The PDK used here is ASAP7 with modified .lib files: the timing, capacitance and power values were changed, while the .lef, .gds and wire RC files are unchanged. All results below are for the modified .lib, and differ from what the original PDK gives.

==> config.mk <==
export PLATFORM = asap7
export DESIGN_NAME = rf_wb_arbiter
export DESIGN_NICKNAME = d
export VERILOG_FILES = /design/src/rtl/rf_wb_arbiter.sv
export SDC_FILE = /design/constraint.sdc
export NUM_CORES = 1
export LEC_CHECK = 0
export BUFFER_PORTS_ARGS = -buffer_cell BUFx2_ASAP7_75t_R
export CORE_ASPECT_RATIO = 1.4
export CORE_MARGIN = 1
export CORE_UTILIZATION = 51
export CORNER = TC
export CTS_CLUSTER_DIAMETER = 8
export DETAILED_ROUTE_END_ITERATION = 10
export PLACE_DENSITY = 0.91
export SYNTH_ARGS = -nofsm -noshare
export SYNTH_HDL_FRONTEND = slang
export SYNTH_SLANG_ARGS = --single-unit
export TC_NLDM_LIB_FILES = /design/modified/asap7sc7p5t_AO_RVT_TT_nldm_211120.lib /design/modified/asap7sc7p5t_INVBUF_RVT_TT_nldm_220122.lib /design/modified/asap7sc7p5t_OA_RVT_TT_nldm_211120.lib /design/modified/asap7sc7p5t_SIMPLE_RVT_TT_nldm_211120.lib /design/modified/asap7sc7p5t_SEQ_RVT_TT_nldm_220123.lib
==> constraint.sdc <==
# times in ps, capacitances in fF
create_clock -name clk -period 190 [get_ports clk]
set_input_delay 47.5 -clock clk [delete_from_list [all_inputs] [get_ports clk]]
set_output_delay 47.5 -clock clk [all_outputs]
set_load 5 [all_outputs]
==> src/rtl/rf_wb_arbiter.sv <==
// rf_wb_arbiter
//   Write-back arbiter and destination-register scoreboard for the RV32I
//   register file write port. The ALU and LSU writeback sources share one
//   write port through a round-robin valid/ready handshake. A one-entry
//   output stage drives the register file and doubles as a forwarding source.
//   A busy mask tracks issued-but-not-yet-written destination registers.
//
// Ports
//   clk, rst_n           clock, synchronous active-low reset
//   alu_valid/ready      ALU writeback handshake, with alu_rd / alu_data
//   lsu_valid/ready      LSU writeback handshake, with lsu_rd / lsu_data
//   iss_set, iss_rd      destination register issued this cycle
//   flush                pipeline flush (clears busy, not the output stage)
//   rf_wen/addr/data     register file write port, also the forwarding value
//   busy                 pending-write mask, bit 0 always 0
module rf_wb_arbiter #(
  parameter int XLEN = 32,
  parameter int NREG = 32
) (
  input  logic            clk,
  input  logic            rst_n,
  input  logic            alu_valid,
  output logic            alu_ready,
  input  logic [4:0]      alu_rd,
  input  logic [XLEN-1:0] alu_data,
  input  logic            lsu_valid,
  output logic            lsu_ready,
  input  logic [4:0]      lsu_rd,
  input  logic [XLEN-1:0] lsu_data,
  input  logic            iss_set,
  input  logic [4:0]      iss_rd,
  input  logic            flush,
  output logic            rf_wen,
  output logic [4:0]      rf_addr,
  output logic [XLEN-1:0] rf_data,
  output logic [NREG-1:0] busy
);

  // prio: 0 = ALU wins a tie, 1 = LSU wins a tie
  logic            prio;
  logic            grantAlu;
  logic            grantLsu;
  logic            accept;
  logic [4:0]      selRd;
  logic [XLEN-1:0] selData;
  logic [NREG-1:0] busyQ;
  logic [NREG-1:0] busyNext;
  logic [NREG-1:0] issMask;
  logic [NREG-1:0] retireMask;

  // Grant is never gated by the output stage: the write port drains every cycle.
  always_comb begin
    grantAlu = 1'b0;
    grantLsu = 1'b0;
    if (rst_n) begin
      if (alu_valid && lsu_valid) begin
        grantAlu = ~prio;
        grantLsu = prio;
      end else begin
        grantAlu = alu_valid;
        grantLsu = lsu_valid;
      end
    end
  end

  assign alu_ready = grantAlu;
  assign lsu_ready = grantLsu;
  assign accept    = grantAlu | grantLsu;

  always_comb begin
    selRd   = alu_rd;
    selData = alu_data;
    if (grantLsu) begin
      selRd   = lsu_rd;
      selData = lsu_data;
    end
  end

  // After a grant the other source gets priority; idle cycles keep prio.
  always_ff @(posedge clk) begin
    if (!rst_n) begin
      prio <= 1'b1;
    end else if (grantAlu) begin
      prio <= 1'b1;
    end else if (grantLsu) begin
      prio <= 1'b0;
    end
  end

  // Output stage; x0 writes are accepted but never raise rf_wen.
  always_ff @(posedge clk) begin
    if (!rst_n) begin
      rf_wen  <= 1'b0;
      rf_addr <= '0;
      rf_data <= '0;
    end else if (accept) begin
      rf_wen  <= (selRd != 5'd0);
      rf_addr <= selRd;
      rf_data <= selData;
    end else begin
      rf_wen  <= 1'b0;
    end
  end

  // Scoreboard: a same-cycle issue beats a retire of the same register,
  // since the retiring write belongs to an older instruction.
  always_comb begin
    issMask    = '0;
    retireMask = '0;
    if (iss_set) begin
      issMask[iss_rd] = 1'b1;
    end
    if (rf_wen) begin
      retireMask[rf_addr] = 1'b1;
    end
    if (flush) begin
      busyNext = '0;
    end else begin
      busyNext = (busyQ & ~retireMask) | issMask;
    end
    busyNext[0] = 1'b0;
  end

  always_ff @(posedge clk) begin
    if (!rst_n) begin
      busyQ <= '0;
    end else begin
      busyQ <= busyNext;
    end
  end

  assign busy = busyQ;

endmodule

==> asap7_excerpts/config.mk <==
# Excerpt of asap7/config.mk
# A value set with ?= is a default, which the design's own settings replace.
export DONT_USE_CELLS          = *x1p*_ASAP7* *xp*_ASAP7*
export DONT_USE_CELLS          += SDF* ICG*
export MIN_ROUTING_LAYER       ?= M2
export MIN_CLK_ROUTING_LAYER   ?= M4
export MAX_ROUTING_LAYER       ?= M7
==> asap7_excerpts/tech.lef <==
# Excerpt of asap7/lef/asap7_tech_1x_201209.lef
LAYER M2
  TYPE ROUTING ;
  DIRECTION HORIZONTAL ;
  WIDTH 0.018 ;
  PITCH 0.045 0.036 ;
END M2
LAYER M3
  TYPE ROUTING ;
  DIRECTION VERTICAL ;
  PITCH 0.036 ;
  WIDTH 0.018 ;
END M3
LAYER M4
  TYPE ROUTING ;
  DIRECTION HORIZONTAL ;
  PITCH 0.048 ;
  WIDTH 0.024 ;
END M4
LAYER M5
  TYPE ROUTING ;
  DIRECTION VERTICAL ;
  PITCH 0.048 ;
  WIDTH 0.024 ;
END M5
LAYER M6
  TYPE ROUTING ;
  DIRECTION HORIZONTAL ;
  PITCH 0.064 ;
  WIDTH 0.032 ;
END M6
LAYER M7
  TYPE ROUTING ;
  DIRECTION VERTICAL ;
  PITCH 0.064 ;
  WIDTH 0.032 ;
  TYPE ROUTING ;
  DIRECTION VERTICAL ;
END M7
# Excerpt of asap7/lef/asap7sc7p5t_28_R_1x_220121a.lef
SITE asap7sc7p5t
  CLASS CORE ;
  SIZE 0.054 BY 0.270 ;
END asap7sc7p5t
==> asap7_excerpts/setRC.tcl <==
# Excerpt of asap7/setRC.tcl
# Resistance in kohm and capacitance in fF, per um of wire. Final timing uses extracted values instead.
set_layer_rc -layer M2 -resistance 4.62311E-02 -capacitance 1.84542E-01
set_layer_rc -layer M3 -resistance 3.63251E-02 -capacitance 1.53955E-01
set_layer_rc -layer M4 -resistance 2.03083E-02 -capacitance 1.89434E-01
set_layer_rc -layer M5 -resistance 1.93005E-02 -capacitance 1.71593E-01
set_layer_rc -layer M6 -resistance 1.18619E-02 -capacitance 1.76146E-01
set_layer_rc -layer M7 -resistance 1.25311E-02 -capacitance 1.47030E-01
set_wire_rc -signal -resistance 3.23151E-02 -capacitance 1.73323E-01
set_wire_rc -clock -resistance 5.13971E-02 -capacitance 1.44549E-01
==> asap7_excerpts/modified/cells.lib <==
/* modified .lib (not the original values) */
/* Excerpt of the modified library that the flow read. Cells: for some kinds of gate, the type with
   the most total area after synthesis (run 1). It also covers part of the worst setup path after
   layout (run 1). Delay tables are given for some arcs of that path, cut to the rows and columns
   near its slews and loads. The other tables are samples, cut to their first index points. All
   files have the units and conditions of the first. Everything else is left out. */
/* /design/modified/asap7sc7p5t_AO_RVT_TT_nldm_211120.lib (modified) */
library (asap7sc7p5t_AO_RVT_TT_nldm_211120) {
  delay_model : table_lookup;
  capacitive_load_unit (1,ff);
  leakage_power_unit : "1pW";
  time_unit : "1ps";
  voltage_unit : "1V";
  nom_voltage : 0.7;
  lu_table_template (delay_template_7x7_x1) {
    variable_1 : input_net_transition;
    variable_2 : total_output_net_capacitance;
  }
  power_lut_template (power_template_7x7_x1) {
    variable_1 : input_transition_time;
    variable_2 : total_output_net_capacitance;
  }
  cell (AO21x1_ASAP7_75t_R) {
    area : 0.08748;
    leakage_power () {
      value : 169.866;
    }
    pin (Y) {
      direction : output;
      function : "(A1 * A2) + (B)";
      timing () {
        related_pin : "A1";
        timing_sense : positive_unate;
        timing_type : combinational;
        cell_rise (delay_template_7x7_x1) {
          index_1 ("5, 10, 20");
          index_2 ("0.72, 1.44, 2.88");
          values ( \
            "14.4725, 17.3131, 22.4747", \
            "15.4342, 18.2734, 23.4303", \
            "17.2006, 20.0428, 25.2102" \
          );
        }
      }
      internal_power () {
        related_pin : "B";
        when : "(!A1 * !A2)";
        rise_power (power_template_7x7_x1) {
          index_1 ("5, 10");
          index_2 ("0.72, 1.44");
          values ( \
            "0.157672, 0.163997", \
            "0.151183, 0.15715" \
          );
        }
      }
    }
    pin (A1) {
      direction : input;
      capacitance : 0.567145;
    }
    pin (A2) {
      direction : input;
      capacitance : 0.58142;
    }
    pin (B) {
      direction : input;
      capacitance : 0.582152;
    }
  }
}
/* /design/modified/asap7sc7p5t_INVBUF_RVT_TT_nldm_220122.lib (modified) */
library (asap7sc7p5t_INVBUF_RVT_TT_nldm_211120) {
  lu_table_template (delay_template_7x7_x1) {
    variable_1 : input_net_transition;
    variable_2 : total_output_net_capacitance;
  }
  cell (BUFx2_ASAP7_75t_R) {
    area : 0.0729;
    leakage_power () {
      value : 106.412;
    }
    pin (Y) {
      direction : output;
      function : "A";
      timing () {
        related_pin : "A";
        timing_sense : positive_unate;
        timing_type : combinational;
        cell_rise (delay_template_7x7_x1) {
          index_1 ("10, 20, 40");
          index_2 ("2.88, 5.76");
          values ( \
            "14.0007, 17.88", \
            "16.0744, 19.8671", \
            "19.5552, 23.3874" \
          );
        }
      }
    }
    pin (A) {
      direction : input;
      capacitance : 0.769362;
    }
  }
  cell (INVx1_ASAP7_75t_R) {
    area : 0.04374;
    leakage_power () {
      value : 38.8807;
    }
    pin (Y) {
      direction : output;
      function : "!A";
      timing () {
        related_pin : "A";
        timing_sense : negative_unate;
        timing_type : combinational;
        cell_rise (delay_template_7x7_x1) {
          index_1 ("20, 40, 80");
          index_2 ("1.44, 2.88, 5.76");
          values ( \
            "8.7031, 12.0638, 18.5008", \
            "11.7982, 16.0946, 22.7783", \
            "16.0303, 22.0822, 30.9622" \
          );
        }
      }
    }
    pin (A) {
      direction : input;
      capacitance : 0.799707;
    }
  }
}
/* /design/modified/asap7sc7p5t_OA_RVT_TT_nldm_211120.lib (modified) */
library (asap7sc7p5t_OA_RVT_TT_nldm_211120) {
  lu_table_template (delay_template_7x7_x1) {
    variable_1 : input_net_transition;
    variable_2 : total_output_net_capacitance;
  }
  cell (OA211x2_ASAP7_75t_R) {
    area : 0.11664;
    leakage_power () {
      value : 123.588;
    }
    pin (Y) {
      direction : output;
      function : "(A1 * B * C) + (A2 * B * C)";
      timing () {
        related_pin : "A1";
        timing_sense : positive_unate;
        timing_type : combinational;
        cell_rise (delay_template_7x7_x1) {
          index_1 ("5, 10");
          index_2 ("1.44, 2.88");
          values ( \
            "19.2764, 22.3442", \
            "20.3089, 23.3804" \
          );
        }
      }
    }
    pin (A1) {
      direction : input;
      capacitance : 0.483211;
    }
    pin (A2) {
      direction : input;
      capacitance : 0.511739;
    }
    pin (B) {
      direction : input;
      capacitance : 0.389874;
    }
    pin (C) {
      direction : input;
      capacitance : 0.400409;
    }
  }
}
/* /design/modified/asap7sc7p5t_SIMPLE_RVT_TT_nldm_211120.lib (modified) */
library (asap7sc7p5t_SIMPLE_RVT_TT_nldm_211120) {
  lu_table_template (delay_template_7x7_x1) {
    variable_1 : input_net_transition;
    variable_2 : total_output_net_capacitance;
  }
  power_lut_template (power_template_7x7_x1) {
    variable_1 : input_transition_time;
    variable_2 : total_output_net_capacitance;
  }
  cell (AND3x1_ASAP7_75t_R) {
    area : 0.08748;
    leakage_power () {
      value : 94.7144;
    }
    pin (Y) {
      direction : output;
      function : "(A * B * C)";
      timing () {
        related_pin : "A";
        timing_sense : positive_unate;
        timing_type : combinational;
        cell_rise (delay_template_7x7_x1) {
          index_1 ("5, 10, 20");
          index_2 ("0.72, 1.44, 2.88");
          values ( \
            "15.9893, 18.7505, 23.4726", \
            "16.9353, 19.731, 24.3988", \
            "19.0275, 21.7428, 26.4567" \
          );
        }
      }
      internal_power () {
        related_pin : "C";
        rise_power (power_template_7x7_x1) {
          index_1 ("5, 10, 20");
          index_2 ("0.72, 1.44");
          values ( \
            "0.149032, 0.155533", \
            "0.144131, 0.150335", \
            "0.136906, 0.142534" \
          );
        }
      }
    }
    pin (A) {
      direction : input;
      capacitance : 0.807964;
    }
    pin (B) {
      direction : input;
      capacitance : 0.757631;
    }
    pin (C) {
      direction : input;
      capacitance : 0.756637;
    }
  }
  cell (NAND2x1_ASAP7_75t_R) {
    area : 0.08748;
    leakage_power () {
      value : 90.3231;
    }
    pin (Y) {
      direction : output;
      function : "(!A) + (!B)";
      timing () {
        related_pin : "A";
        timing_sense : negative_unate;
        timing_type : combinational;
        cell_rise (delay_template_7x7_x1) {
          index_1 ("5, 10, 20");
          index_2 ("0.72, 1.44");
          values ( \
            "6.53757, 8.40502", \
            "7.61827, 9.54702", \
            "9.92294, 11.8153" \
          );
        }
      }
    }
    pin (A) {
      direction : input;
      capacitance : 1.38626;
    }
    pin (B) {
      direction : input;
      capacitance : 1.38646;
    }
  }
  cell (NOR2x1_ASAP7_75t_R) {
    area : 0.08748;
    leakage_power () {
      value : 84.5247;
    }
    pin (Y) {
      direction : output;
      function : "(!A * !B)";
      timing () {
        related_pin : "A";
        timing_sense : negative_unate;
        timing_type : combinational;
        cell_rise (delay_template_7x7_x1) {
          index_1 ("5, 10");
          index_2 ("0.72, 1.44");
          values ( \
            "5.69764, 7.42002", \
            "6.6207, 8.35668" \
          );
        }
      }
    }
    pin (A) {
      direction : input;
      capacitance : 0.961306;
    }
    pin (B) {
      direction : input;
      capacitance : 0.976493;
    }
  }
  cell (OR3x1_ASAP7_75t_R) {
    area : 0.08748;
    leakage_power () {
      value : 144.228;
    }
    pin (Y) {
      direction : output;
      function : "(A) + (B) + (C)";
      timing () {
        related_pin : "A";
        timing_sense : positive_unate;
        timing_type : combinational;
        cell_rise (delay_template_7x7_x1) {
          index_1 ("5, 10, 20");
          index_2 ("0.72, 1.44, 2.88");
          values ( \
            "13.8369, 17.0196, 23.0679", \
            "15.5796, 18.7563, 24.8142", \
            "18.5696, 21.754, 27.8185" \
          );
        }
      }
    }
    pin (A) {
      direction : input;
      capacitance : 0.851773;
    }
    pin (B) {
      direction : input;
      capacitance : 0.796409;
    }
    pin (C) {
      direction : input;
      capacitance : 0.796821;
    }
  }
  cell (TIELOx1_ASAP7_75t_R) {
    area : 0.04374;
    leakage_power () {
      value : 1.75493;
    }
    pin (L) {
      direction : output;
      function : "0";
    }
  }
}
/* /design/modified/asap7sc7p5t_SEQ_RVT_TT_nldm_220123.lib (modified) */
library (asap7sc7p5t_SEQ_RVT_TT_nldm_220123) {
  lu_table_template (delay_template_7x7) {
    variable_1 : input_net_transition;
    variable_2 : total_output_net_capacitance;
  }
  power_lut_template (passive_power_template_7x1) {
    variable_1 : input_transition_time;
  }
  cell (DFFHQNx1_ASAP7_75t_R) {
    area : 0.2916;
    leakage_power () {
      value : 211.358;
    }
    pin (QN) {
      direction : output;
      function : "IQN";
      timing () {
        related_pin : "CLK";
        timing_sense : non_unate;
        timing_type : rising_edge;
        cell_fall (delay_template_7x7) {
          index_1 ("5, 10, 20");
          index_2 ("2.88, 5.76, 11.52, 23.04");
          values ( \
            "34.188, 41.3953, 53.3616, 75.4899", \
            "35.1962, 42.4037, 54.3671, 76.5055", \
            "37.0935, 44.3028, 56.2703, 78.405" \
          );
        }
      }
    }
    pin (CLK) {
      direction : input;
      capacitance : 0.493725;
      internal_power () {
        when : "(!D * !QN)";
        fall_power (passive_power_template_7x1) {
          index_1 ("5, 10");
          values ( \
            "0.751726, 0.747231" \
          );
        }
      }
    }
    pin (D) {
      direction : input;
      capacitance : 0.581175;
    }
    ff (IQN,IQNN) {
      clocked_on : "CLK";
      next_state : "!D";
    }
  }
}
The following results are with the modified .lib, not the original.
* Word level (Yosys, flattened, before mapping) *
Index checks and enable logic that the tools add are counted.

operators by class
  $mul = 0
  reductions and logical operators = 7
  equal/unequal tests = 0
  shifts and indexed selects = 0
  bitwise logic cells = 6
  $add $sub $neg = 0
  divide/modulo/power cells = 0
  mux-type cells = 12
  magnitude comparators = 4

operators by type and width
  kind                                                                   number
  32-bit two-way mux                                                     3
  32-bit AND                                                             1
  32-bit inverter                                                        1
  32-bit OR                                                              1
  5-bit by 6-bit < comparator with 1-bit output, second input constant   2
  1-bit demux with 5-bit select                                          2
  5-bit by 1-bit >= comparator with 1-bit output, second input constant  2
  1-bit two-way mux                                                      6
  5-bit two-way mux                                                      1
  5-bit nonzero test                                                     1
  2-bit OR reduction                                                     2
  1-bit logical AND                                                      3
  1-bit inverter                                                         2
  2-bit AND reduction                                                    1
  1-bit OR                                                               1

storage, ports and cells
  bits in read-only memories = 0
  bits in latches = 0
  input bits = 85
  memory bits (writable) = 0
  memories kept = 0
  output and inout bits = 72
  logic and storage cells = 35
  register bits = 71

* Depth between registers and ports, before layout *
Gate-level depths: netlist (run 1).

  depth in word-level cells = 8
  gate-level depth with buffers = 6
  depth with buffers taken out = 4

* Worst setup path after synthesis (run 1) *
Ideal clock, no wire load.

  kind = in2reg
  start = input port iss_rd[1]
  end = register busyQ[2] (netlist: busy[2])
  arrival = 142.4 ps
  path slack = 35.3 ps
  path buffers = 0
  setup time = 12.3 ps
  data required time = 177.7 ps
  stages on the path = 4
  cell sequence = INVx2 > OR3x1 > OR4x1 > AOI21x1

between the ends
  cells in the longest elaborated chain, start to end = 6
  elaborated cells on any way between the ends = 7
  those cells by class = 2 x order compare; 3 x mux; 1 x bitwise; 1 x reduce/logical

ends and longest elaborated chain
  what                                                                                                                                   line  text
  start: declaration                                                                                                                     31    input logic [4:0] iss_rd,
  5-bit by 6-bit < comparator with 1-bit output (implied by the code) or 5-bit by 1-bit >= comparator with 1-bit output (tied branches)  111   issMask[iss_rd] = 1'b1;
  1-bit logical AND (implied by the code)                                                                                                111
  1-bit two-way mux (implied by the code)                                                                                                111
  1-bit demux with 5-bit select (*)                                                                                                      111
  32-bit two-way mux (*)                                                                                                                 110   if (iss_set) begin
  32-bit OR (*)                                                                                                                          119   busyNext = (busyQ & ~retireMask) | issMask;
  end signal: assignment                                                                                                                 128   busyQ <= busyNext;
  end: declaration                                                                                                                       46    logic [NREG-1:0] busyQ;

Every way passes the cells marked *; elsewhere a longest branch is shown, timed or not.
A chain may end at the register's enable or synchronous reset.

* Worst setup path in the final report (run 1) *
  start = register rf_addr[4]
  end = output port rf_addr[4]

RTL lines
  what                      line  text
  start: declaration        34    output logic [4:0] rf_addr,
  start signal: assignment  98    rf_addr <= selRd;

No word-level cell between the ends.

* Use of the excerpt's cells after synthesis (run 1) *
instances and area
  cell                           number  total area (um2)
  DFFHQNx1                       70      20.412
  AO21x1                         62      5.424
  AND3x1                         55      4.811
  NAND2x1                        54      4.724
  OA211x2                        40      4.666
  INVx1                          77      3.368
  BUFx2                          21      1.531
  OR3x1                          7       0.612
  NOR2x1                         3       0.262
  TIELOx1                        1       0.044
  types not in the excerpt (16)  71      7.757
  total                          461     53.611

* Slew, load and delay along the final worst setup path (run 1) *
Extracted parasitics: loads include the wires, and delays are computed at the effective capacitance, not at the whole load.

start of the path
  kind = reg2out
  launch clock arrival = 40.4 ps

arc by arc
  cell      pins       edges         input wire delay (ps)  input slew (ps)  load (fF)  arc delay (ps)  output arrival (ps)
  DFFHQNx1  CLK -> QN  rise -> fall  0.0                    15.5             6.96       45.5            85.9
  INVx1     A -> Y     fall -> rise  1.1                    37.1             5.42       21.2            108.3
  BUFx2     A -> Y     rise -> rise  0.3                    31.4             5.65       21.1            129.7

end of the path
  arrival = 130.9 ps
  data required time = 142.5 ps
  path slack = 11.6 ps

The following results are with the modified .lib, not the original.
==> flow_metrics.py, run 1 <==
metrics = {
    "run_status": {
        "status": "complete, no violations",
    },
    "clocking": {
        "cts_resized": 0,
        "cts_hold_buf": 0,
        "tritoncts": "built",
        "numCtsBuffers": 9,
        "path_clk_slew_ps": 15,
        "cts_setup_buffers": 0,
        "cts_buffer_depth": 2,
        "cts_root_buf": "BUFx4",
        "cts_htree_levels": 3,
        "cts_sinks": 70,
        "insertion_delay_ps": 40,
    },
    "floorplan": {
        "num_rows": 44,
        "core_area_um2": 102.0,
        "ioPinCount": 157,
        "initial_core_util_pct": 52.56,
        "die_width_um": 10.67,
        "dieArea_um2": 150.7,
        "die_y_um": 14.13,
    },
    "sta": {
        "min_period_ps": 178.4,
        "max_freq_mhz": 5605,
        "hold_viol_final": 0,
        "rsz0062_at_grt": "no",
        "tns_ps": 0,
        "maxSlewViolCount": 0,
        "worst_pin_slew_ps": 62.56,
        "clock_skew_ps": 2.714,
        "post-route-period-util_pct": 93.90,
        "slew_headroom_pct": 80.45,
        "hold_slack_ps": 34.29,
        "setup_viol": 0,
        "setup_slack_ps": 11.59,
    },
    "setup_path": {
        "cp_data_arrival_time_ps": 131,
        "end_kind": "primary output",
        "cp-start-kind": "flip-flop",
        "cp_slowest_stage_delay_ps": 46,
        "cp_slowest_cell": "DFFHQNx1",
        "worstPathRequired_ps": 143,
        "critPathKind": "reg -> out",
        "worstPathMaxFanout": 7,
        "cp_cell_sequence": "INVx1, BUFx2",
    },
    "logic_synthesis": {
        "synth_comb_area_leader": "compound AO/OA/AOI/OAI gates",
        "synth_compound_area_share_pct": 26.65,
        "synth_area_per_cell_um2": 0.1163,
        "seq_area_frac_synth_pct": 38.07,
        "synthAdderAreaFrac_pct": 0,
        "syn_inst": 461,
        "synthXorXnorAreaFrac_pct": 0,
        "synth-simple-area-share_pct": 23.88,
        "synth_warnings": 1,
        "netlist_area_um2": 53.61,
        "synth_fp_nets": 546,
        "ys_ff_latch": 70,
        "synthDistinctLibCells": 26,
    },
    "placed_design": {
        "dpl.hpwl_um": 990.3,
        "gp_congestion": 0.5769,
        "numPortBuffers": 155,
        "dp_slack_ps": 11.94,
    },
    "global_routing": {
        "grt_pass1_vias": 4459,
        "grt_max_degree": 42,
        "grt_use_total_pct": 10.13,
        "overflow": 0,
        "grt_first_pass_wirelength_um": 1953,
    },
    "worst_hold_path": {
        "hold_class": "in -> reg",
    },
    "finish": {
        "antennaDiodeCount": 0,
        "final_core_util_pct": 66.62,
        "area_growth_pct": 26.76,
        "drive_gt1_share_pct": 39.74,
        "final_nets": 694,
    },
    "detailed_routing": {
        "vias": 4519,
        "vias_per_cell": 6.437,
        "drc": 0,
        "drt_iter0_markers": 73,
        "dr.pass1.iters": 4,
        "wl_per_cell_um": 1.761,
        "ant_nets": 0,
        "wl_um": 1236,
    },
    "run": {
        "maxCapViolations": 0,
    },
    "power_and_ir_drop": {
        "power_density_nw_per_um2": 18540,
        "power.leakage_nw": 55.70,
        "ir_drop_mv": 5.762,
    },
}
## worst max-delay path: cells and delay by family (launching register included)
family	cells	cell delay, ps
flip-flops	1	45
buffers and inverters	2	42
## through the flow
stage          instances  total power [mW]  area [µm²]
3_5_place_dp         686            0.9297       66.35
5_1_grt              702             1.286       67.96
2_1_floorplan        461            0.8466       53.61
3_3_place_gp         686            0.9265       66.35
6_report             702             1.260       67.96
4_1_cts              702             1.263       67.96
## per-layer routing
metal | vias up | track usage (%) | wire [µm]
M7 | - | 0 | 0
M6 | 0 | 0 | 0
M5 | 0 | 4.081 | 63
M4 | 93 | 6.212 | 179
M3 | 332 | 21.84 | 626
M2 | 2257 | 17.20 | 367
M1 | 1837 | - | -
## area by class of cell
class | instances | area (µm²)
fillers | 545 | 34.04
multi-input cells | 280 | 27.09
flip-flops and latches | 70 | 20.41
repair buffers | 167 | 12.70
inverters | 80 | 3.543
well taps | 88 | 2.566
clock buffers | 13 | 1.385
clock inverters | 3 | 0.2187
tie cells | 1 | 0.04374
## report_power, final
part / total, mW / leakage (nW) / internal, mW / switching, mW
Clock: 0.347 / 1.45 / 0.177 / 0.170
Combinational: 0.284 / 39.9 / 0.142 / 0.142
Sequential: 0.629 / 14.4 / 0.606 / 0.0229
Total: 1.26 / 55.7 / 0.926 / 0.334
## cell usage in the layout (no fill, tap or decap)
cell type    n
AND5x1       2
INVx2        3
AND2x4       1
AND3x1      55
OA211x2     40
NAND2x2      2
INVx1       77
NAND2x1     54
AND4x1       4
BUFx2      155
AND2x2       3
BUFx4f       3
BUFx4        9
AOI21x1     29
OR2x2        6
AO21x1      62
INVx3        3
OA22x2       2
DFFHQNx1    70
TIELOx1      1
OA21x2       4
OR3x1        7
OR4x1        4
BUFx6f       6
OR5x1        1
NOR2x1       3
OAI21x1      1
BUFx3        6
BUFx5        1
## cell usage after synthesis
cell | count | area (µm²)
AOI21x1 | 29 | 3.383
INVx2 | 3 | 0.1750
OA22x2 | 2 | 0.2916
AND2x2 | 3 | 0.2624
OR5x1 | 1 | 0.1166
OA21x2 | 4 | 0.4082
NOR2x1 | 3 | 0.2624
BUFx6f | 2 | 0.2916
AO21x1 | 62 | 5.424
OR3x1 | 7 | 0.6124
OA211x2 | 40 | 4.666
BUFx4f | 3 | 0.3499
AND2x4 | 1 | 0.1458
NAND2x1 | 54 | 4.724
BUFx3 | 4 | 0.3499
AND4x1 | 4 | 0.4082
OAI21x1 | 1 | 0.1166
AND5x1 | 2 | 0.2333
INVx1 | 77 | 3.368
OR2x2 | 6 | 0.5249
AND3x1 | 55 | 4.811
TIELOx1 | 1 | 0.04374
NAND2x2 | 2 | 0.2916
OR4x1 | 4 | 0.4082
DFFHQNx1 | 70 | 20.41
BUFx2 | 21 | 1.531
## cell families after synthesis
| logic type | after synthesis |
|---|---|
| and+or+nand+nor | 142 |
| AOI/OAI and AO/OA | 138 |
| buffers and inverters | 110 |
| DFF | 70 |
| other | 1 |
## flip-flops by register name, indices dropped and copies added (netlist names)
register and count:
rf_addr 5, busy 31, rf_wen 1, prio 1, rf_data 32
## path summary, 6_finish.rpt
check        slack [ps]  depth (start not counted)                  endpoint                     from
max                  12                          2                rf_addr[4]  rf_addr[4]$_SDFFE_PN0P_
min                  34                          3         prio$_SDFFE_PP1P_                lsu_valid
max reg2reg          45                          5  rf_data[31]$_SDFFE_PN0P_        prio$_SDFFE_PP1P_
min reg2reg          41                          2       busy[17]$_SDFF_PP0_      busy[17]$_SDFF_PP0_
No activity file was read; power rests on OpenSTA's default activity.
==> run 2: changes to the inputs <==
--- a/config.mk
+++ b/config.mk
@@ -6,9 +6,11 @@
 export NUM_CORES = 1
 export LEC_CHECK = 0
 export BUFFER_PORTS_ARGS = -buffer_cell BUFx2_ASAP7_75t_R
+export CELL_PAD_IN_SITES_DETAIL_PLACEMENT = 1
+export CELL_PAD_IN_SITES_GLOBAL_PLACEMENT = 1
 export CORE_ASPECT_RATIO = 1.4
 export CORE_MARGIN = 1
-export CORE_UTILIZATION = 51
+export CORE_UTILIZATION = 38
 export CORNER = TC
 export CTS_CLUSTER_DIAMETER = 8
 export DETAILED_ROUTE_END_ITERATION = 10
The following results are with the modified .lib, not the original.
==> run 2 against run 1 <==
Clock skew rose by 0.19 ps; largest cell class unchanged; routed wire length rose by 18%; power rose by 1.5%; sequential power barely moved; hold slack got worse by 0.10 ps; utilization fell by 17 points; via count rose by 1.5%; sequential share of layout area fell by 0.34 points.
==> flow_metrics.py, run 2 (same netlist as run 1, synthesis figures left out) <==
metrics = {
    "global_routing": {
        "grt_use_total_pct": 9.219,
        "grt_first_pass_wirelength_um": 2308,
        "grt_pass1_vias": 4698,
        "overflow": 0,
        "grt_max_degree": 44,
    },
    "setup_path": {
        "worstPathRequired_ps": 143,
        "cp_slowest_cell": "DFFHQNx1",
        "cp-start-kind": "flip-flop",
        "cp_slowest_stage_delay_ps": 46,
        "critPathKind": "reg -> out",
        "end_kind": "primary output",
        "cp_cell_sequence": "INVx1, BUFx2",
        "cpLargestDelayFamily": "flip-flops",
        "critPathBufInv": 2,
        "cp_data_arrival_time_ps": 131,
        "worstPathMaxFanout": 7,
    },
    "clocking": {
        "cts_root_buf": "BUFx4",
        "cts_buffer_depth": 2,
        "numCtsBuffers": 9,
        "insertion_delay_ps": 40,
        "cts_htree_levels": 3,
        "cts_sinks": 70,
        "tritoncts": "built",
        "path_clk_slew_ps": 15,
        "cts_hold_buf": 0,
    },
    "sta": {
        "setup_slack_ps": 11.10,
        "min_period_ps": 178.9,
        "tns_ps": 0,
        "clock_skew_ps": 2.906,
        "slew_headroom_pct": 73.87,
        "hold_viol_final": 0,
        "post-route-period-util_pct": 94.16,
        "max_freq_mhz": 5590,
        "worst_pin_slew_ps": 83.63,
        "rsz0062_at_grt": "no",
        "maxSlewViolCount": 0,
        "setup_viol": 0,
    },
    "floorplan": {
        "die_y_um": 16.05,
        "dieArea_um2": 193.2,
        "die_width_um": 12.04,
        "num_rows": 51,
        "initial_core_util_pct": 38.97,
        "ioPinCount": 157,
        "core_area_um2": 137.6,
    },
    "power_and_ir_drop": {
        "power_density_nw_per_um2": 18610,
        "ir_drop_mv": 5.369,
        "swShare_pct": 25.98,
        "internal_power_mw": 0.9467,
        "combPwrFrac_pct": 22.6,
        "p_seq_share_pct": 49.2,
        "power.leakage_nw": 56.18,
        "clkPwrFrac_pct": 28.2,
        "power.switching_mw": 0.3323,
    },
    "detailed_routing": {
        "drt_iter0_markers": 123,
        "vias": 4588,
        "wl_per_cell_um": 2.031,
        "dr.pass1.iters": 3,
        "wl_um": 1460,
        "drc": 0,
        "vias_per_cell": 6.381,
        "ant_nets": 0,
    },
    "finish": {
        "drive_gt1_share_pct": 40.03,
        "final_nets": 698,
        "area_growth_pct": 28.20,
        "largest_register_ffs": 32,
        "final_cell_mix": "BUFx2, INVx1, DFFHQNx1",
        "final_common_cell": "BUFx2",
        "final_cells": 719,
        "antennaDiodeCount": 0,
        "top_register": "rf_data",
    },
    "placed_design": {
        "dp.cells": 702,
        "numPortBuffers": 155,
        "dpl.hpwl_um": 1195,
        "gp_congestion": 0.5717,
        "dp_slack_ps": 9.764,
    },
    "run": {
        "maxCapViolations": 0,
    },
    "run_status": {
        "status": "complete, no violations",
    },
    "worst_hold_path": {
        "hold_class": "in -> reg",
    },
}
run 2: changes by cell type in the layout (fill, tap and decap cells not counted):
cell,change
BUFx10,+1
BUFx2,+1
BUFx3,+4
BUFx4f,-1
INVx3,-2
run 2: cell type report:
class / instances / area (µm²)
fillers: 1028 / 68.83
repair buffers: 171 / 13.05
tie cells: 1 / 0.04374
well taps: 102 / 2.974
multi-input cells: 280 / 27.09
clock inverters: 1 / 0.07290
inverters: 80 / 3.543
clock buffers: 14 / 1.545
flip-flops and latches: 70 / 20.41
run 2: path summary, 6_finish.rpt:
check	from	end	slack, ps	cells past startpoint
hold reg to reg	busy[9]$_SDFF_PP0_	busy[9]$_SDFF_PP0_	41	2
setup reg to reg	prio$_SDFFE_PP1P_	rf_data[19]$_SDFFE_PN0P_	43	6
setup / recovery	rf_addr[4]$_SDFFE_PN0P_	rf_addr[4]	11	2
hold / removal	lsu_valid	prio$_SDFFE_PP1P_	34	3
run 2: repair_timing:
item                       4_1_cts  5_1_grt
gates resized for setup          0        0
setup endpoints to repair        0        1
setup buffers                    0        2
run 2: stage by stage:
stage | instance area (µm²) | util [%] | power [mW] | hold slack (ps)
after global routing | 68.73 | 49.96 | 1.307 | 32.11
after detailed placement | 66.94 | 48.66 | 0.9348 | 40.94
final | 68.73 | 49.96 | 1.279 | 34.19
after global placement | 66.94 | 48.66 | 0.9302 | 42.14
after floorplan | 53.61 | - | 0.8466 | 39.11
after CTS | 68.56 | 49.84 | 1.282 | 32.83
run 2: power groups by stage:
stage | clock network (mW) | registers (mW) | logic (mW)
2_1_floorplan | 0 | 0.644 | 0.202
3_3_place_gp | 0 | 0.646 | 0.284
3_5_place_dp | 0 | 0.646 | 0.288
4_1_cts | 0.363 | 0.630 | 0.289
5_1_grt | 0.378 | 0.630 | 0.300
6_report | 0.360 | 0.629 | 0.289
run 2: worst min-delay path, stage by stage:
cell and delay (ps):
BUFx2 12, OA211x2 19, INVx1 4
run 2: per-layer routing:
metal	global-route usage [%]	wire [µm]	vias to the layer above
M1	-	-	1844
M6	0	0	0
M7	0	0	-
M5	4.023	86	0
M2	16.06	479	2397
M4	5.551	170	71
M3	19.41	723	276
==> run 3: changes to the inputs <==
--- a/config.mk
+++ b/config.mk
@@ -9,7 +9,7 @@
 export CELL_PAD_IN_SITES_DETAIL_PLACEMENT = 1
 export CELL_PAD_IN_SITES_GLOBAL_PLACEMENT = 1
 export CORE_ASPECT_RATIO = 1.4
-export CORE_MARGIN = 1
+export CORE_MARGIN = 2.5
 export CORE_UTILIZATION = 38
 export CORNER = TC
 export CTS_CLUSTER_DIAMETER = 8
The following results are with the modified .lib, not the original.
==> run 3 against run 2 <==
Clock power is essentially flat; via count is 1.2% lower; flip-flop and latch count did not move; sequential power about the same; combinational power barely moved; largest cell class unchanged; highest routed layer unchanged.
==> flow_metrics.py, run 3 (same netlist as run 1, synthesis figures left out) <==
metrics = {
    "sta": {
        "setup_viol": 0,
        "min_period_ps": 183.6,
        "max_freq_mhz": 5445,
        "clock_skew_ps": 2.640,
        "worst_pin_slew_ps": 59.81,
        "setup_slack_ps": 6.357,
        "post-route-period-util_pct": 96.65,
        "maxSlewViolCount": 0,
        "slew_headroom_pct": 81.31,
        "hold_viol_final": 0,
        "rsz0062_at_grt": "no",
        "tns_ps": 0,
    },
    "clocking": {
        "cts_sinks": 70,
        "cts_hold_buf": 0,
        "insertion_delay_ps": 40,
        "cts_resized": 0,
        "numCtsBuffers": 9,
        "cts_setup_buffers": 0,
        "path_clk_slew_ps": 15,
        "cts_htree_levels": 3,
        "tritoncts": "built",
        "cts_root_buf": "BUFx4",
        "cts_buffer_depth": 2,
    },
    "detailed_routing": {
        "vias": 4532,
        "m3_length_um": 756,
        "wl_per_cell_um": 2.322,
        "dr.pass1.iters": 2,
        "m4_length_um": 310,
        "m2Wirelength_um": 504,
        "ant_nets": 0,
        "wl_um": 1667,
        "drc": 0,
        "vias_per_cell": 6.312,
        "drt_iter0_markers": 94,
    },
    "setup_path": {
        "end_kind": "primary output",
        "cp_data_arrival_time_ps": 136,
        "critPathKind": "reg -> out",
        "worstPathMaxFanout": 8,
        "worstPathRequired_ps": 143,
        "cp-start-kind": "flip-flop",
    },
    "floorplan": {
        "num_rows": 51,
        "die_y_um": 19.05,
        "dieArea_um2": 286.5,
        "initial_core_util_pct": 38.97,
        "ioPinCount": 157,
        "die_width_um": 15.04,
        "core_area_um2": 137.6,
    },
    "placed_design": {
        "numPortBuffers": 155,
        "dp.cells": 702,
        "gp_congestion": 0.5576,
        "dp_slack_ps": 11.95,
        "dpl.hpwl_um": 1403,
    },
    "finish": {
        "drive_gt1_share_pct": 39.94,
        "top_register": "rf_data",
        "largest_register_ffs": 32,
        "final_cells": 718,
        "final_nets": 696,
        "final_common_cell": "BUFx2",
        "area_growth_pct": 28.07,
        "final_cell_mix": "BUFx2, INVx1, DFFHQNx1",
        "antennaDiodeCount": 0,
    },
    "power_and_ir_drop": {
        "power.leakage_nw": 56.08,
        "power.total_mw": 1.280,
        "power_density_nw_per_um2": 18650,
        "ir_drop_mv": 4.588,
    },
    "global_routing": {
        "grt_pass1_vias": 4705,
        "grt_use_total_pct": 6.920,
        "grt_max_degree": 42,
        "overflow": 0,
        "grt_first_pass_wirelength_um": 2508,
    },
    "run": {
        "maxCapViolations": 0,
    },
    "run_status": {
        "status": "complete, no violations",
    },
    "worst_hold_path": {
        "hold_class": "in -> reg",
    },
}
run 3: changes by cell type in the layout (fill, tap and decap cells not counted), sizes merged:
| cell | previous run | this run |
|---|---|---|
| BUF | 185 | 182 |
| INV | 81 | 83 |
run 3: where the power goes:
| part | internal (mW) | switching (mW) | total [mW] |
|---|---|---|---|
| logic | 0.144 | 0.146 | 0.289 |
| clock network | 0.188 | 0.173 | 0.362 |
| registers | 0.606 | 0.0231 | 0.629 |
| total | 0.938 | 0.342 | 1.28 |
run 3: per-layer routing:
metal  track usage [%]  part of all wire [%]
M7                   0                     0
M6                   0                     0
M5               2.725                   5.7
M4               7.158                    19
M3               13.55                    45
M2               10.77                    30
run 3: worst paths after layout:
kind,startpoint,to,slack [ps],cells after the start
worst max-delay path,prio$_SDFFE_PP1P_,lsu_ready,6,4
worst min-delay path,lsu_valid,prio$_SDFFE_PP1P_,34,3
worst max register to register,prio$_SDFFE_PP1P_,rf_data[7]$_SDFFE_PN0P_,45,5
worst min register to register,busy[9]$_SDFF_PP0_,busy[9]$_SDFF_PP0_,43,2
run 3: per-stage QoR:
stage | utilization, % | area, µm² | hold slack, ps
final | 49.91 | 68.66 | 34.01
after global routing | 49.91 | 68.66 | 32.13
after CTS | 49.91 | 68.66 | 32.44
after detailed placement | 48.70 | 67.00 | 42.48
after global placement | 48.70 | 67.00 | 41.93
after floorplan | - | 53.61 | 39.11
run 3: layout make-up:
type | instances | area [µm²]
Timing Repair Buffer | 169 | 12.93
Multi-Input combinational cell | 280 | 27.09
Tap cell | 102 | 2.974
Sequential cell | 70 | 20.41
Fill cell | 1014 | 68.91
Tie cell | 1 | 0.04374
Inverter | 80 | 3.543
Clock buffer | 13 | 1.429
Clock inverter | 3 | 0.2333
run 3: critical path, stage by stage (launching register included):
cell,delay (ps)
DFFHQNx1,39
NAND2x2,16
NAND2x2,12
INVx1,8
BUFx2,18
